--- src/rtl/bubbledrive8_input_conditioner.sv ---
// Board status input conditioner: synchronises, debounces and normalises
// the power status lines and the active-low DIP banks for the startup FSM.

module bubbledrive8_ic_chan #(
  parameter int             W               = 1,
  parameter int             SYNC_STAGES     = 2,
  parameter int             DEBOUNCE_CYCLES = 48000,
  parameter int             CNT_W           = 16,
  parameter logic [W-1:0]   RST_VAL         = '0
) (
  input  logic         i_clk,
  input  logic         i_rst_n,
  input  logic [W-1:0] i_raw,
  output logic [W-1:0] o_cand,
  output logic         o_sat,
  output logic         o_valid,
  output logic         o_hit
);

  localparam logic [CNT_W-1:0] N_MAX = CNT_W'(DEBOUNCE_CYCLES - 1);

  logic [SYNC_STAGES-1:0][W-1:0] r_sync;
  logic [W-1:0]                  r_cand;
  logic [CNT_W-1:0]              r_cnt;
  logic                          r_valid;

  logic [W-1:0] w_s;
  logic         w_same;
  logic         w_sat;

  assign w_s    = r_sync[SYNC_STAGES-1];
  assign w_same = (w_s == r_cand);
  assign w_sat  = (r_cnt == N_MAX);

  always_ff @(posedge i_clk or negedge i_rst_n) begin
    if (!i_rst_n) begin
      r_sync  <= {SYNC_STAGES{RST_VAL}};
      r_cand  <= RST_VAL;
      r_cnt   <= '0;
      r_valid <= 1'b0;
    end else begin
      r_sync <= {r_sync[SYNC_STAGES-2:0], i_raw};
      // any difference restarts the hold window from zero
      if (!w_same) begin
        r_cand <= w_s;
        r_cnt  <= '0;
      end else if (!w_sat) begin
        r_cnt <= r_cnt + CNT_W'(1);
      end else begin
        r_valid <= 1'b1;
      end
    end
  end

  assign o_cand  = r_cand;
  assign o_sat   = w_sat;
  assign o_valid = r_valid;
  assign o_hit   = w_same & w_sat;

endmodule

module bubbledrive8_input_conditioner #(
  parameter int SYNC_STAGES     = 2,
  parameter int DEBOUNCE_CYCLES = 48000,
  parameter int CNT_W           = 16
) (
  input  logic       MCLK,
  input  logic       nRST,
  input  logic       MRST_RAW,
  input  logic       PWRSTAT_RAW,
  input  logic [3:0] SETTINGSW_RAW,
  input  logic [1:0] DELAYSW_RAW,
  input  logic [3:0] IMGSELSW_RAW,
  input  logic       LOCK,
  output logic       MRST_DB,
  output logic       PWRSTAT_DB,
  output logic [9:0] SETTINGS,
  output logic       STABLE,
  output logic       PWRCHG,
  output logic       SWCHG
);

  logic       w_a_cand, w_a_sat, w_a_valid, w_a_hit;
  logic       w_b_cand, w_b_sat, w_b_valid, w_b_hit;
  logic [9:0] w_c_cand;
  logic       w_c_sat, w_c_valid, w_c_hit;
  logic [9:0] w_c_raw;
  logic       w_a_chg, w_b_chg, w_c_chg, w_c_acc;

  logic       r_mrst, r_pwr, r_stable, r_pwrchg, r_swchg;
  logic [9:0] r_set;

  assign w_c_raw = {SETTINGSW_RAW, DELAYSW_RAW, IMGSELSW_RAW};

  bubbledrive8_ic_chan #(
    .W(1), .SYNC_STAGES(SYNC_STAGES),
    .DEBOUNCE_CYCLES(DEBOUNCE_CYCLES), .CNT_W(CNT_W),
    .RST_VAL(1'b1)
  ) u_a (
    .i_clk(MCLK), .i_rst_n(nRST), .i_raw(MRST_RAW),
    .o_cand(w_a_cand), .o_sat(w_a_sat),
    .o_valid(w_a_valid), .o_hit(w_a_hit)
  );

  bubbledrive8_ic_chan #(
    .W(1), .SYNC_STAGES(SYNC_STAGES),
    .DEBOUNCE_CYCLES(DEBOUNCE_CYCLES), .CNT_W(CNT_W),
    .RST_VAL(1'b0)
  ) u_b (
    .i_clk(MCLK), .i_rst_n(nRST), .i_raw(PWRSTAT_RAW),
    .o_cand(w_b_cand), .o_sat(w_b_sat),
    .o_valid(w_b_valid), .o_hit(w_b_hit)
  );

  bubbledrive8_ic_chan #(
    .W(10), .SYNC_STAGES(SYNC_STAGES),
    .DEBOUNCE_CYCLES(DEBOUNCE_CYCLES), .CNT_W(CNT_W),
    .RST_VAL(10'h3FF)
  ) u_c (
    .i_clk(MCLK), .i_rst_n(nRST), .i_raw(w_c_raw),
    .o_cand(w_c_cand), .o_sat(w_c_sat),
    .o_valid(w_c_valid), .o_hit(w_c_hit)
  );

  // change pulses only once a channel has been accepted before
  assign w_c_acc = w_c_hit & ~LOCK;
  assign w_a_chg = w_a_hit & w_a_valid & (w_a_cand != r_mrst);
  assign w_b_chg = w_b_hit & w_b_valid & (w_b_cand != r_pwr);
  assign w_c_chg = w_c_acc & w_c_valid & (~w_c_cand != r_set);

  always_ff @(posedge MCLK or negedge nRST) begin
    if (!nRST) begin
      r_mrst   <= 1'b1;
      r_pwr    <= 1'b0;
      r_set    <= 10'h000;
      r_stable <= 1'b0;
      r_pwrchg <= 1'b0;
      r_swchg  <= 1'b0;
    end else begin
      if (w_a_hit) r_mrst <= w_a_cand;
      if (w_b_hit) r_pwr  <= w_b_cand;
      if (w_c_acc) r_set  <= ~w_c_cand;
      r_pwrchg <= w_a_chg | w_b_chg;
      r_swchg  <= w_c_chg;
      r_stable <= w_a_valid & w_b_valid & w_c_valid
                & w_a_sat & w_b_sat & w_c_sat;
    end
  end

  assign MRST_DB    = r_mrst;
  assign PWRSTAT_DB = r_pwr;
  assign SETTINGS   = r_set;
  assign STABLE     = r_stable;
  assign PWRCHG     = r_pwrchg;
  assign SWCHG      = r_swchg;

endmodule

--- config.mk ---
export PLATFORM = ihp-sg13g2
export DESIGN_NAME = bubbledrive8_input_conditioner
export DESIGN_NICKNAME = d
export VERILOG_FILES = /design/src/rtl/bubbledrive8_input_conditioner.sv
export SDC_FILE = /design/constraint.sdc
export NUM_CORES = 1
export LEC_CHECK = 0
export BUFFER_PORTS_ARGS = -buffer_cell sg13g2_buf_2
export CAP_MARGIN = 20
export CORE_MARGIN = 20
export CORE_UTILIZATION = 43
export DETAILED_ROUTE_END_ITERATION = 10
export PLACE_DENSITY = 0.61
export RECOVER_POWER = 100
export SLEW_MARGIN = 5
export SYNTH_ARGS = -nofsm -noshare
export SYNTH_HDL_FRONTEND = slang
export SYNTH_SLANG_ARGS = --single-unit
--- constraint.sdc ---
create_clock -name MCLK -period 1.52 [get_ports MCLK]
set_input_delay 0.076 -clock MCLK [delete_from_list [all_inputs] [get_ports MCLK]]
set_output_delay 0.076 -clock MCLK [all_outputs]
set_load 0.005 [all_outputs]
# == After elaboration in Yosys (flattened, before gate mapping) ==
# Cells that the tools add are included.
# classes
reduce_logical,3
eq_ne,12
n_mux,6
add_sub_neg,3
bitwise,18
# ops
cell,n
$mux 16,6
$add 16x1->16 const B,3
$eq 16x16->1 const B,3
$and 1x1->1,15
$eq 10x10->1,1
$ne 10x10->1,1
$not 10->10,1
$ne 2x2->1 const B,3
$reduce_and 2->1,3
$eq 1x1->1,2
$ne 1x1->1,2
$not 1->1,1
$or 1x1->1,1
# totals
out_inout_bits,15
input_bits,15
register_bits,102

# == Depth between registers and ports, before layout ==
# Gate-level depths: netlist of the first run.
# logic_depth
depth_word,5
depth_mapped,7
ltp_nobuf,5

# == Cells and area by module ==
# A second synthesis of the first run with hierarchy kept.
# hier_totals
cells_unflattened,414
hier_area_um2,8014.2
# by_module_without_submodules
module,cells_each,seq_area_each_um2,instances,area_each_um2
bubbledrive8_ic_chan (u_c),165,2302.5,1,3391.1
bubbledrive8_ic_chan (u_b),96,979.8,1,1723.7
bubbledrive8_ic_chan (u_a),88,979.8,1,1662.0
bubbledrive8_input_conditioner,65,734.8,1,1237.4

# == Least setup slack after synthesis of the first run ==
# OpenSTA, ideal clock, no wires.
# synth_timing
kind,register -> register
startpoint,reg u_c.r_cand[1] (netlist: u_c.o_cand[1])
endpoint,reg r_set[7] (netlist: SETTINGS[7])
path_stages_with_launch,8
t_arrival_ps,1046
setup_slack_ps,352
setup_time_ps,122
synth_period_minus_slack_ps,1168
n_path_buf,2
cell_sequence,dfrbpq_1 xor2_1 nor4_1 nand4_1 buf_4 nor3_2 buf_4 mux2_1
# synth_between
elab_chain_len,3
# synth_rtl
element,line_no,source
"start, declared",23,logic [W-1:0] r_cand;
"start signal, assigned",45,r_cand <= w_s;
$eq 10x10->1,32,assign w_same = (w_s == r_cand);
$and 1x1->1,58,assign o_hit = w_same & w_sat;
$and 1x1->1,126,assign w_c_acc = w_c_hit & ~LOCK;
"end signal, assigned",142,if (w_c_acc) r_set <= ~w_c_cand;
"end, declared",91,logic [9:0] r_set;
# Every way passes these cells.
# A chain may end at the register's enable or synchronous reset.

# == Worst setup path in the final report of the first run ==
# layout_timing
startpoint,reg u_c.r_cnt[11]
endpoint,reg r_set[9] (netlist: SETTINGS[9])
# layout_between
elab_chain_len,3
# layout_rtl
element,line_no,source
"start, declared",24,logic [CNT_W-1:0] r_cnt;
"start signal, assigned",48,r_cnt <= r_cnt + CNT_W'(1);
$eq 16x16->1,33,assign w_sat = (r_cnt == N_MAX);
$and 1x1->1,58,
$and 1x1->1,126,
# Every way passes these cells.

==> results.json, run 1 <==
{
  "antenna_found_initial": 0,
  "outcome": "complete, but fails checks",
  "crit_fanout": 7,
  "switchingPower_w": 0.000744,
  "rsz0062_at_grt": "false",
  "p_leak_nw": 609,
  "start_kind": "register",
  "clockRootBuffer": "buf_4",
  "fp-row-count": 35,
  "drt_iter0_markers": 92,
  "crit_arrival_ns": 1.57,
  "r2r-start": "u_c.r_cnt[11]$_DFFE_PN0P_",
  "finalSetupViolCount": 0,
  "diodes": 0,
  "nets": 483,
  "die_h_microns": 176,
  "swShare_pct": 14.1,
  "yosys_most_used_dff": "dfrbpq_1",
  "taps": 0,
  "crit_path_cell_trace": "and4_1 -> and4_1 -> nand2_2 -> nor3_1 -> buf_2 -> mux2_1",
  "grt_usage_pct": 5.01,
  "syn_nets": 407,
  "p_per_area_nw_per_um2": 595,
  "grt_pass1_wl_microns": 17600,
  "fmax_mhz": 743,
  "cts_tree": "built",
  "synth.distinct_cells": 29,
  "grt_max_degree": 17,
  "wl_per_cell_microns": 22.6,
  "insertion_delay_ns": 0.34,
  "gp_congestion": 0.475,
  "peakVddDrop_uv": 5980,
  "synthCells": 392,
  "mostFrequentLayoutCell": "dfrbpq_1",
  "wirelength_microns": 10800,
  "tns_ns": 0,
  "synth_area_sq_um": 7930,
  "power.internal_w": 0.00455,
  "cts_resized": 0,
  "power.clock.fraction_pct": 27.3,
  "tightest_slew_ns": 0.290,
  "drv_cap": 0,
  "initial_core_util_pct": 44.3,
  "worstHoldEndpoint": "u_c.w_s[8]$_DFF_PN1_",
  "critPathTopFamily": "simple AND/OR/NAND/NOR gates",
  "slew-limit-headroom_pct": 88.4,
  "seqPwrFrac_pct": 69.9,
  "end_kind": "register",
  "violations": "max-fanout violations",
  "cts_setup_buffers": 0,
  "ioPinCount": 30,
  "numCtsBuffers": 17,
  "grt-ovfl-total": 0,
  "slowest_stage": "and4_1",
  "core_area_sq_um": 17900,
  "ys_ff_latch": 102,
  "path_clk_slew_ns": 0.04,
  "drc_errors": 0,
  "ys_warn_count": 1,
  "first_pass_iters": 4,
  "cts_htree_levels": 4,
  "p_comb_share_pct": 2.7,
  "cpMostUsedCell": "and4_1",
  "grt_pass1_vias": 2986,
  "port_buffers": 29,
  "vias": 2782,
  "drive_above_1_share_pct": 7.56,
  "yosysSeqAreaShare_pct": 63.0,
  "critical_path_required_ns": 1.74,
  "place_hpwl_microns": 8110,
  "min_period_ns": 1.35,
  "hp-class": "register to register",
  "syn_area_per_cell_sq_um": 20.2,
  "crit_type": "register to register",
  "reg2reg_slack_ns": 0.17,
  "ctsHoldBuffers": 14,
  "cts.path.max_buffers": 2,
  "worst_r2r_path_depth": 6,
  "cp.buffers_inverters": 1,
  "finClkSkew_ns": 0.00306,
  "vias_per_cell": 5.84,
  "max_stage_delay_ns": 0.23,
  "ant_nets": 0,
  "min_path_cells": 0,
  "dieArea_sq_um": 30900,
  "fillers": 989,
  "final_cell_mix": "dfrbpq_1, nor2_1, buf_1",
  "final_max_slew_viol_count": 0,
  "cts_sinks": 102,
  "hold_viol": 0,
  "area_delta_synth_final_pct": 12.1,
  "r2r-end": "SETTINGS[9]$_DFFE_PN0P_",
  "total_power_w": 0.00529,
  "holdCritStartpoint": "u_c.r_sync[8]$_DFF_PN1_",
  "dieWidth_microns": 176,
  "drv_fanout": 1,
  "period_share_pct": 88.5
}
layout make-up:
cell class / count / area, sq um / share of cell area (%)
Multi-Input combinational cell: 245 / 2610 / 29.3
Clock buffer: 17 / 392 / 4.41
Inverter: 26 / 142 / 1.59
Sequential cell: 102 / 5000 / 56.2
Timing Repair Buffer: 76 / 704 / 7.92
Clock inverter: 10 / 54.4 / 0.612
worst max path at each step:
stage,startpoint,to,slack (ns),cells past startpoint
finish,u_c.r_cnt[11]$_DFFE_PN0P_,SETTINGS[9]$_DFFE_PN0P_,0.17,6
global route,u_c.o_cand[3]$_DFFE_PN1N_,SETTINGS[9]$_DFFE_PN0P_,0.04,6
CTS,u_c.o_cand[3]$_DFFE_PN1N_,SWCHG$_DFF_PN0_,0.14,6
detailed placement,u_c.o_cand[6]$_DFFE_PN1N_,SWCHG$_DFF_PN0_,0.14,6
global placement,u_c.o_cand[3]$_DFFE_PN1N_,SETTINGS[0]$_DFFE_PN0P_,0.21,6
floorplan,u_c.o_cand[1]$_DFFE_PN1N_,SETTINGS[7]$_DFFE_PN0P_,0.35,7
cells in the mapped netlist, types with 7 or more instances:
library cell / instances / area share, %
nand3_1: 20 / 2.3
buf_1: 16 / 1.5
mux2_1: 12 / 2.7
nor2_1: 48 / 4.4
nand2_1: 17 / 1.6
a21oi_1: 15 / 1.7
dfrbpq_1: 102 / 63
o21ai_1: 16 / 1.8
inv_1: 26 / 1.8
nor2b_1: 7 / 0.80
nand4_1: 14 / 1.9
nor3_1: 8 / 0.92
xor2_1: 34 / 6.2
xnor2_1: 19 / 3.5
layer usage:
metal	global-route usage (%)	up-vias	share of wire [%]	routed length, microns
Metal4	0	0	1.7	179
Metal3	7.95	26	43	4650
Metal5	0	-	0	0
Metal2	12.6	1214	55	5940
Metal1	-	1542	-	-
through the flow:
step	instances	setup slack (ns)	instance area, sq um	utilization [%]	hold slack (ns)
after floorplan	392	0.352	7930	-	0.108
after global placement	435	0.210	8290	46.3	0.169
after detailed placement	435	0.145	8290	46.3	0.169
after CTS	476	0.142	8960	50.0	0.183
after global routing	476	0.0377	8890	49.7	0.167
final	476	0.175	8890	49.7	0.193
kinds of logic after synthesis:
| kind of cell | after synthesis | synth area share, % |
|---|---|---|
| simple gates | 147 | 17.0 |
| mux | 12 | 2.75 |
| flops | 102 | 63.0 |
| xor+xnor | 53 | 9.70 |
| compound gates | 33 | 3.82 |
| buf+inv | 45 | 3.73 |
power by group through the flow:
stage          clock network [W]  registers, W  logic [W]
2_1_floorplan                  0       0.00373  0.0000609
6_report                 0.00145       0.00370   0.000145
3_5_place_dp                   0       0.00374   0.000128
5_1_grt                  0.00159       0.00370   0.000164
4_1_cts                  0.00149       0.00370   0.000150
3_3_place_gp                   0       0.00374   0.000126
sequential cells by signal (all words and copies together) (netlist names), 10 cells and up:
signal      cells
u_a.r_cnt      16
u_b.r_cnt      16
u_c.r_cnt      16
SETTINGS       10
u_c.o_cand     10
u_c.r_sync     10
u_c.w_s        10
worst reg2reg max path: stages (launching register included):
cell and delay (ns):
dfrbpq_1 0.22, and4_1 0.19, and4_1 0.23, nand2_2 0.10, nor3_1 0.14, buf_2 0.18, mux2_1 0.18
No activity file was read; power rests on OpenSTA's default activity.
==> inputs of run 2 (changes only) <==
--- a/config.mk
+++ b/config.mk
@@ -11,8 +11,8 @@
 export CORE_UTILIZATION = 43
 export DETAILED_ROUTE_END_ITERATION = 10
 export PLACE_DENSITY = 0.61
-export RECOVER_POWER = 100
 export SLEW_MARGIN = 5
 export SYNTH_ARGS = -nofsm -noshare
 export SYNTH_HDL_FRONTEND = slang
+export SYNTH_HIERARCHICAL = 1
 export SYNTH_SLANG_ARGS = --single-unit
==> results.json, run 2 <==
{
  "rsz0062_at_grt": "false",
  "synth.area.top_cells": "dfrbpq_1, xor2_1, xnor2_1",
  "grt_pass1_vias": 3088,
  "tightest_slew_ns": 0.321,
  "ys_ff_latch": 102,
  "fmax_mhz": 779,
  "crit_path_cell_trace": "xor2_1 -> nor4_1 -> nand4_1 -> nor2_1 -> nand2b_2 -> buf_1 -> o21ai_1",
  "fillers": 1003,
  "syn_area_per_cell_sq_um": 19.4,
  "worst_r2r_path_depth": 7,
  "drv_fanout": 1,
  "finalSetupViolCount": 0,
  "cts_tree": "built",
  "slew-limit-headroom_pct": 87.2,
  "mostFrequentLayoutCell": "dfrbpq_1",
  "crit_type": "register to register",
  "insertion_delay_ns": 0.34,
  "yosysSeqAreaShare_pct": 62.4,
  "path_clk_slew_ns": 0.04,
  "ant_nets": 0,
  "slowest_stage": "nor4_1",
  "area_delta_synth_final_pct": 12.8,
  "drv_cap": 0,
  "peakVddDrop_uv": 5370,
  "yosys_most_used_dff": "dfrbpq_1",
  "synth_area_sq_um": 8010,
  "port_buffers": 29,
  "cts_sinks": 102,
  "startpoint": "u_c/o_cand[4]$_DFFE_PN1N_",
  "vias_per_cell": 5.97,
  "hold_viol": 0,
  "hp-class": "register to register",
  "violations": "max-fanout violations",
  "dp_slack_ns": 0.181,
  "wl_per_cell_microns": 22.1,
  "numCtsBuffers": 17,
  "regArea_sq_um": 5000,
  "fp-row-count": 35,
  "antenna_found_initial": 0,
  "ioPinCount": 30,
  "final_cell_mix": "dfrbpq_1, inv_1, nor2_1, buf_2, buf_1",
  "yosys.area.top_type": "dfrbpq_1",
  "final_core_util_pct": 50.1,
  "drt_iter0_markers": 83,
  "reg2reg_slack_ns": 0.24,
  "wirelength_microns": 11000,
  "min_period_ns": 1.28,
  "cts.path.max_buffers": 2,
  "taps": 0,
  "p_leak_nw": 609,
  "diodes": 0,
  "synth_most_common_cell": "dfrbpq_1",
  "clockRootBuffer": "buf_4",
  "ys_warn_count": 6,
  "vias": 2966,
  "initial_core_util_pct": 44.4,
  "gp_congestion": 0.488,
  "outcome": "complete, but fails checks",
  "end_kind": "register",
  "synth_common_cells": "dfrbpq_1, inv_1, nor2_1",
  "core_area_sq_um": 18000,
  "syn_nets": 429,
  "p_per_area_nw_per_um2": 587,
  "grt_pass1_wl_microns": 18400,
  "synthCells": 414,
  "drc_errors": 0,
  "final_max_slew_viol_count": 0,
  "die_h_microns": 177,
  "critical_path_required_ns": 1.73,
  "crit_fanout": 8,
  "grt_max_degree": 17,
  "first_pass_iters": 4,
  "cts_htree_levels": 4,
  "tns_ns": 0,
  "r2r-start": "u_c/o_cand[4]$_DFFE_PN1N_",
  "drive_above_1_share_pct": 12.3,
  "finClkSkew_ns": 0.00890,
  "synth_top_cell_area_share_pct": 62.4,
  "r2r-end": "SETTINGS[8]$_DFFE_PN0P_",
  "max_stage_delay_ns": 0.19,
  "crit_arrival_ns": 1.49,
  "synth.distinct_cells": 29,
  "dieWidth_microns": 177,
  "grt_usage_pct": 5.12,
  "reg.largest.list": "u_a/r_cnt: 16 flops, u_b/r_cnt: 16 flops, u_c/r_cnt: 16 flops",
  "period_share_pct": 84.5,
  "crit_path_end": "SETTINGS[8]$_DFFE_PN0P_",
  "dieArea_sq_um": 31200,
  "grt-ovfl-total": 0,
  "start_kind": "register",
  "place_hpwl_microns": 8260,
  "multiInputGateArea_sq_um": 2660,
  "setup_slack_ns": 0.236,
  "nets": 504
}
==> run 2: layout make-up <==
class / instances / share of cell area (%)
Sequential cell: 102 / 55.3
Multi-Input combinational cell: 255 / 29.4
Timing Repair Buffer: 76 / 8.15
Clock buffer: 17 / 4.34
Inverter: 37 / 2.23
Clock inverter: 10 / 0.602
==> run 2: layer usage <==
| metal | GRT usage [%] | wire, microns | up-vias |
|---|---|---|---|
| Metal1 | - | - | 1616 |
| Metal2 | 12.7 | 5830 | 1319 |
| Metal3 | 8.32 | 5050 | 31 |
| Metal4 | 0 | 90 | 0 |
| Metal5 | 0 | 0 | - |
==> run 2: critical path: cells and delay by family, from the launching register on <==
family | cells | cell delay [ns]
XOR/XNOR | 1 | 0.11
AND/OR/NAND/NOR | 4 | 0.59
buffers and inverters | 1 | 0.15
flip-flops | 1 | 0.18
AO/OA/AOI/OAI | 1 | 0.10
==> run 2: through the flow <==
stage | instance area [sq um] | hold slack (ns) | cells | power, W
2_1_floorplan | 8010 | 0.108 | 414 | 0.00380
3_3_place_gp | 8360 | 0.167 | 456 | 0.00387
3_5_place_dp | 8360 | 0.167 | 456 | 0.00387
4_1_cts | 9020 | 0.0224 | 496 | 0.00535
5_1_grt | 9040 | 0.168 | 497 | 0.00546
6_report | 9040 | 0.193 | 497 | 0.00531
==> run 2: cell families (layout without fill, tap and decap cells) <==
group / after synthesis / after routing / synth area share (%)
AOI/OAI and AO/OA: 45 / 45 / 5.18
xor gates and xnor gates: 51 / 51 / 9.24
buffers and inverters: 57 / 140 / 4.57
DFF: 102 / 102 / 62.4
muxes: 1 / 1 / 0.226
and+or+nand+nor: 158 / 158 / 18.4
==> run 2: how the worst min path moves through the flow <==
stage	from	end	cells after the start
2_1_floorplan	PWRSTAT_RAW	u_b/r_sync[0]$_DFF_PN0_	0
6_report	u_c/r_sync[9]$_DFF_PN1_	u_c/w_s[9]$_DFF_PN1_	0
4_1_cts	LOCK	SETTINGS[2]$_DFFE_PN0P_	3
3_3_place_gp	PWRSTAT_RAW	u_b/r_sync[0]$_DFF_PN0_	1
5_1_grt	IMGSELSW_RAW[1]	u_c/r_sync[1]$_DFF_PN1_	3
3_5_place_dp	PWRSTAT_RAW	u_b/r_sync[0]$_DFF_PN0_	1
==> run 2: timing repair <==
action,4_1_cts,5_1_grt
setup buffers,0,0
setup endpoints to repair,0,4
endpoints found under the hold margin,14,3
hold buffers,13,1
gates resized for setup,0,1
==> run 2: power breakdown <==
group / switching [W] / internal (W)
Combinational: 0.0000824 / 0.0000708
Sequential: 0.0000341 / 0.00367
Clock: 0.000637 / 0.000814
Total: 0.000753 / 0.00455
==> inputs of run 3 (changes only) <==
--- a/config.mk
+++ b/config.mk
@@ -5,12 +5,13 @@
 export SDC_FILE = /design/constraint.sdc
 export NUM_CORES = 1
 export LEC_CHECK = 0
+export ABC_AREA = 1
 export BUFFER_PORTS_ARGS = -buffer_cell sg13g2_buf_2
 export CAP_MARGIN = 20
 export CORE_MARGIN = 20
 export CORE_UTILIZATION = 43
 export DETAILED_ROUTE_END_ITERATION = 10
-export PLACE_DENSITY = 0.61
+export PLACE_DENSITY = 0.64
 export SLEW_MARGIN = 5
 export SYNTH_ARGS = -nofsm -noshare
 export SYNTH_HDL_FRONTEND = slang
==> constraint.sdc (replaced) <==
create_clock -name MCLK -period 1 [get_ports MCLK]
set_input_delay 0.05 -clock MCLK [delete_from_list [all_inputs] [get_ports MCLK]]
set_output_delay 0.05 -clock MCLK [all_outputs]
set_load 0.005 [all_outputs]
==> results.json, run 3 <==
{
  "outcome": "complete, but fails checks",
  "violations": "max-fanout violations, negative setup slack",
  "ant_nets": 0,
  "nets": 690,
  "port_buffers": 29,
  "cts.path.max_buffers": 2,
  "initial_core_util_pct": 44.6,
  "crit_arrival_ns": 1.43,
  "grt-ovfl-total": 0,
  "power.internal_w": 0.00702,
  "end_kind": "register",
  "rsz0062_at_grt": "true",
  "power.clock.fraction_pct": 27.9,
  "synthSimpleGateAreaFrac_pct": 22.5,
  "insertion_delay_ns": 0.34,
  "finalSetupViolCount": 51,
  "syn_area_per_cell_sq_um": 17.4,
  "wl_metal3_microns": 5590,
  "synth_most_common_cell": "dfrbpq_1",
  "peakVddDrop_uv": 9440,
  "grt_use_metal2_pct": 14.8,
  "antenna_found_initial": 0,
  "drive_above_1_share_pct": 29.1,
  "start_kind": "register",
  "seqPwrFrac_pct": 68.2,
  "final_cell_mix": "buf_1, dfrbpq_1, inv_1",
  "grt_pass1_vias": 3673,
  "critPathTopFamily": "simple AND/OR/NAND/NOR gates",
  "metal4_wirelength_microns": 286,
  "swShare_pct": 14.8,
  "clockRootBuffer": "buf_4",
  "switchingPower_w": 0.00122,
  "crit_path_cell_trace": "inv_2 -> nor3_2 -> nand4_1 -> nor2_2 -> nor2b_2 -> nand2b_1 -> buf_8 -> buf_16 -> o21ai_1",
  "grtUsagemetal3_pct": 9.09,
  "die_h_microns": 177,
  "drv_cap": 0,
  "period_share_pct": 122,
  "min_period_ns": 1.22,
  "hp-class": "input pin to register",
  "core_area_sq_um": 18000,
  "slowest_stage": "dfrbpq_1",
  "yosys.area.top_type": "dfrbpq_1",
  "synthCells": 462,
  "syn_nets": 477,
  "dieArea_sq_um": 31300,
  "grt_max_degree": 17,
  "hold_viol": 0,
  "dp_cells": 607,
  "crit_fanout": 8,
  "place_hpwl_microns": 8980,
  "synth_area_sq_um": 8050,
  "ioPinCount": 30,
  "drv_fanout": 1,
  "grt_pass1_wl_microns": 21100,
  "max_stage_delay_ns": 0.19,
  "ys_ff_latch": 102,
  "synth_comb_area_leader": "simple AND/OR/NAND/NOR gates",
  "grt_usage_pct": 5.81,
  "crit_type": "register to register",
  "muxShareOfSynthArea_pct": 0.225,
  "synth.area.top_cells": "dfrbpq_1, nand2_1, inv_1",
  "use_metal4_pct": 0,
  "numCtsBuffers": 17,
  "gp_congestion": 0.492,
  "fp-row-count": 35,
  "mostFrequentLayoutCell": "buf_1",
  "drt-metal2-wl_microns": 7220,
  "synth.distinct_cells": 29,
  "vias": 3563,
  "drt_iter0_markers": 119,
  "grt.busiest_layer": "Metal2",
  "p_leak_nw": 525,
  "cp.buffers_inverters": 3,
  "cts_sinks": 102,
  "fmax_mhz": 818,
  "finClkSkew_ns": 0.00720,
  "first_pass_iters": 4,
  "reg.largest.list": "u_a/r_cnt: 16 flops, u_b/r_cnt: 16 flops, u_c/r_cnt: 16 flops",
  "synth-compound-area-share_pct": 4.44,
  "ys_warn_count": 6,
  "path_clk_slew_ns": 0.04,
  "taps": 0,
  "cts_tree": "built",
  "yosysSeqAreaShare_pct": 62.1,
  "synth_common_cells": "dfrbpq_1, inv_1, nand2_1",
  "vias_per_cell": 5.19,
  "hold_ws_ns": 0.0647,
  "p_per_area_nw_per_um2": 769,
  "tightest_slew_ns": 0.208,
  "yosys_most_used_dff": "dfrbpq_1",
  "dieWidth_microns": 177,
  "slew-limit-headroom_pct": 91.7,
  "wirelength_microns": 13100,
  "final_max_slew_viol_count": 0,
  "p_comb_share_pct": 3.9,
  "diodes": 0,
  "area_delta_synth_final_pct": 33.1,
  "synth_xor_area_share_pct": 4.15,
  "cts_htree_levels": 4,
  "synth_top_cell_area_share_pct": 62.1,
  "drc_errors": 0,
  "instances_no_fill": 687,
  "wl_per_cell_microns": 19.1,
  "critical_path_required_ns": 1.21,
  "setup_slack_ns": -0.223
}
==> run 3: cell count changes in the layout (fill, tap and decap cells not counted), sizes merged, moves of 8 or more <==
| cell | change |
|---|---|
| xnor2 | -13 |
| a21oi | -14 |
| nor2b | +13 |
| nand4 | -8 |
| nor4 | -13 |
| nor3 | +11 |
| nor2 | +14 |
| inv | +33 |
| buf | +140 |
| o21ai | +9 |
| xor2 | -15 |
| nand2 | +48 |
==> run 3: area by class of cell <==
class | count | area [sq um]
Clock buffer | 21 | 421
Clock inverter | 10 | 54.4
Fill cell | 924 | 7320
Inverter | 70 | 423
Multi-Input combinational cell | 273 | 2840
Sequential cell | 102 | 5030
Timing Repair Buffer | 211 | 1950
==> run 3: kinds of logic after synthesis <==
kind of cell           after synthesis
AND/OR/NAND/NOR                    210
flip-flops                         102
buffers and inverters               87
AO/OA/AOI/OAI                       39
XOR/XNOR                            23
multiplexers                         1
==> run 3: per-layer routing <==
layer | share of wire (%) | vias to the layer above
Metal4 | 2.2 | 0
Metal3 | 43 | 51
Metal5 | 0 | -
Metal2 | 55 | 1531
Metal1 | - | 1981
==> run 3: power groups by stage <==
stage          clock network [W]  registers, W  logic, W
4_1_cts                  0.00236       0.00562  0.000310
6_report                 0.00230       0.00562  0.000323
5_1_grt                  0.00250       0.00562  0.000358
2_1_floorplan                  0       0.00567  0.000120
3_3_place_gp                   0       0.00567  0.000264
3_5_place_dp                   0       0.00567  0.000269
==> run 3: worst min-delay path: stages <==
cell	delay [ns]
buf_2	0.06
nand2b_1	0.08
buf_8	0.09
nor2b_1	0.03
nor2b_1	0.07
==> run 3: metrics by stage <==
stage	TNS [ns]	total power (W)	cell area [sq um]	worst slack, ns	utilization, %
2_1_floorplan	-1.22	0.00579	8090	-0.164	-
3_3_place_gp	-4.04	0.00593	9240	-0.142	51.2
3_5_place_dp	-5.34	0.00594	9250	-0.225	51.3
4_1_cts	-4.80	0.00828	10400	-0.174	57.5
5_1_grt	-10.63	0.00848	10700	-0.316	59.4
6_report	-6.09	0.00824	10700	-0.223	59.4
==> run 3: worst paths after layout <==
check                                          start                   endpoint  slack (ns)  cells after the start
setup / recovery           u_c/r_cnt[11]$_DFFE_PN0P_    SETTINGS[4]$_DFFE_PN0P_       -0.22                      9
hold / removal                                  LOCK            SWCHG$_DFF_PN0_        0.06                      5
setup reg to reg           u_c/r_cnt[11]$_DFFE_PN0P_    SETTINGS[4]$_DFFE_PN0P_       -0.22                      9
hold reg to reg              u_c/r_sync[4]$_DFF_PN1_       u_c/w_s[4]$_DFF_PN1_        0.19                      0
max in group asynchronous                       nRST       u_c/w_s[1]$_DFF_PN1_        0.18                      5
min in group asynchronous                       nRST  u_b/r_cnt[13]$_DFFE_PN0P_        0.34                      2
==> run 3: what timing repair did <==
action / CTS / global route
setup endpoints to repair: 47 / 66
endpoints found under the hold margin: 15 / 0
hold buffers: 13 / 0
pin swaps: 17 / 32
resized for setup: 47 / 68
setup buffers: 42 / 18
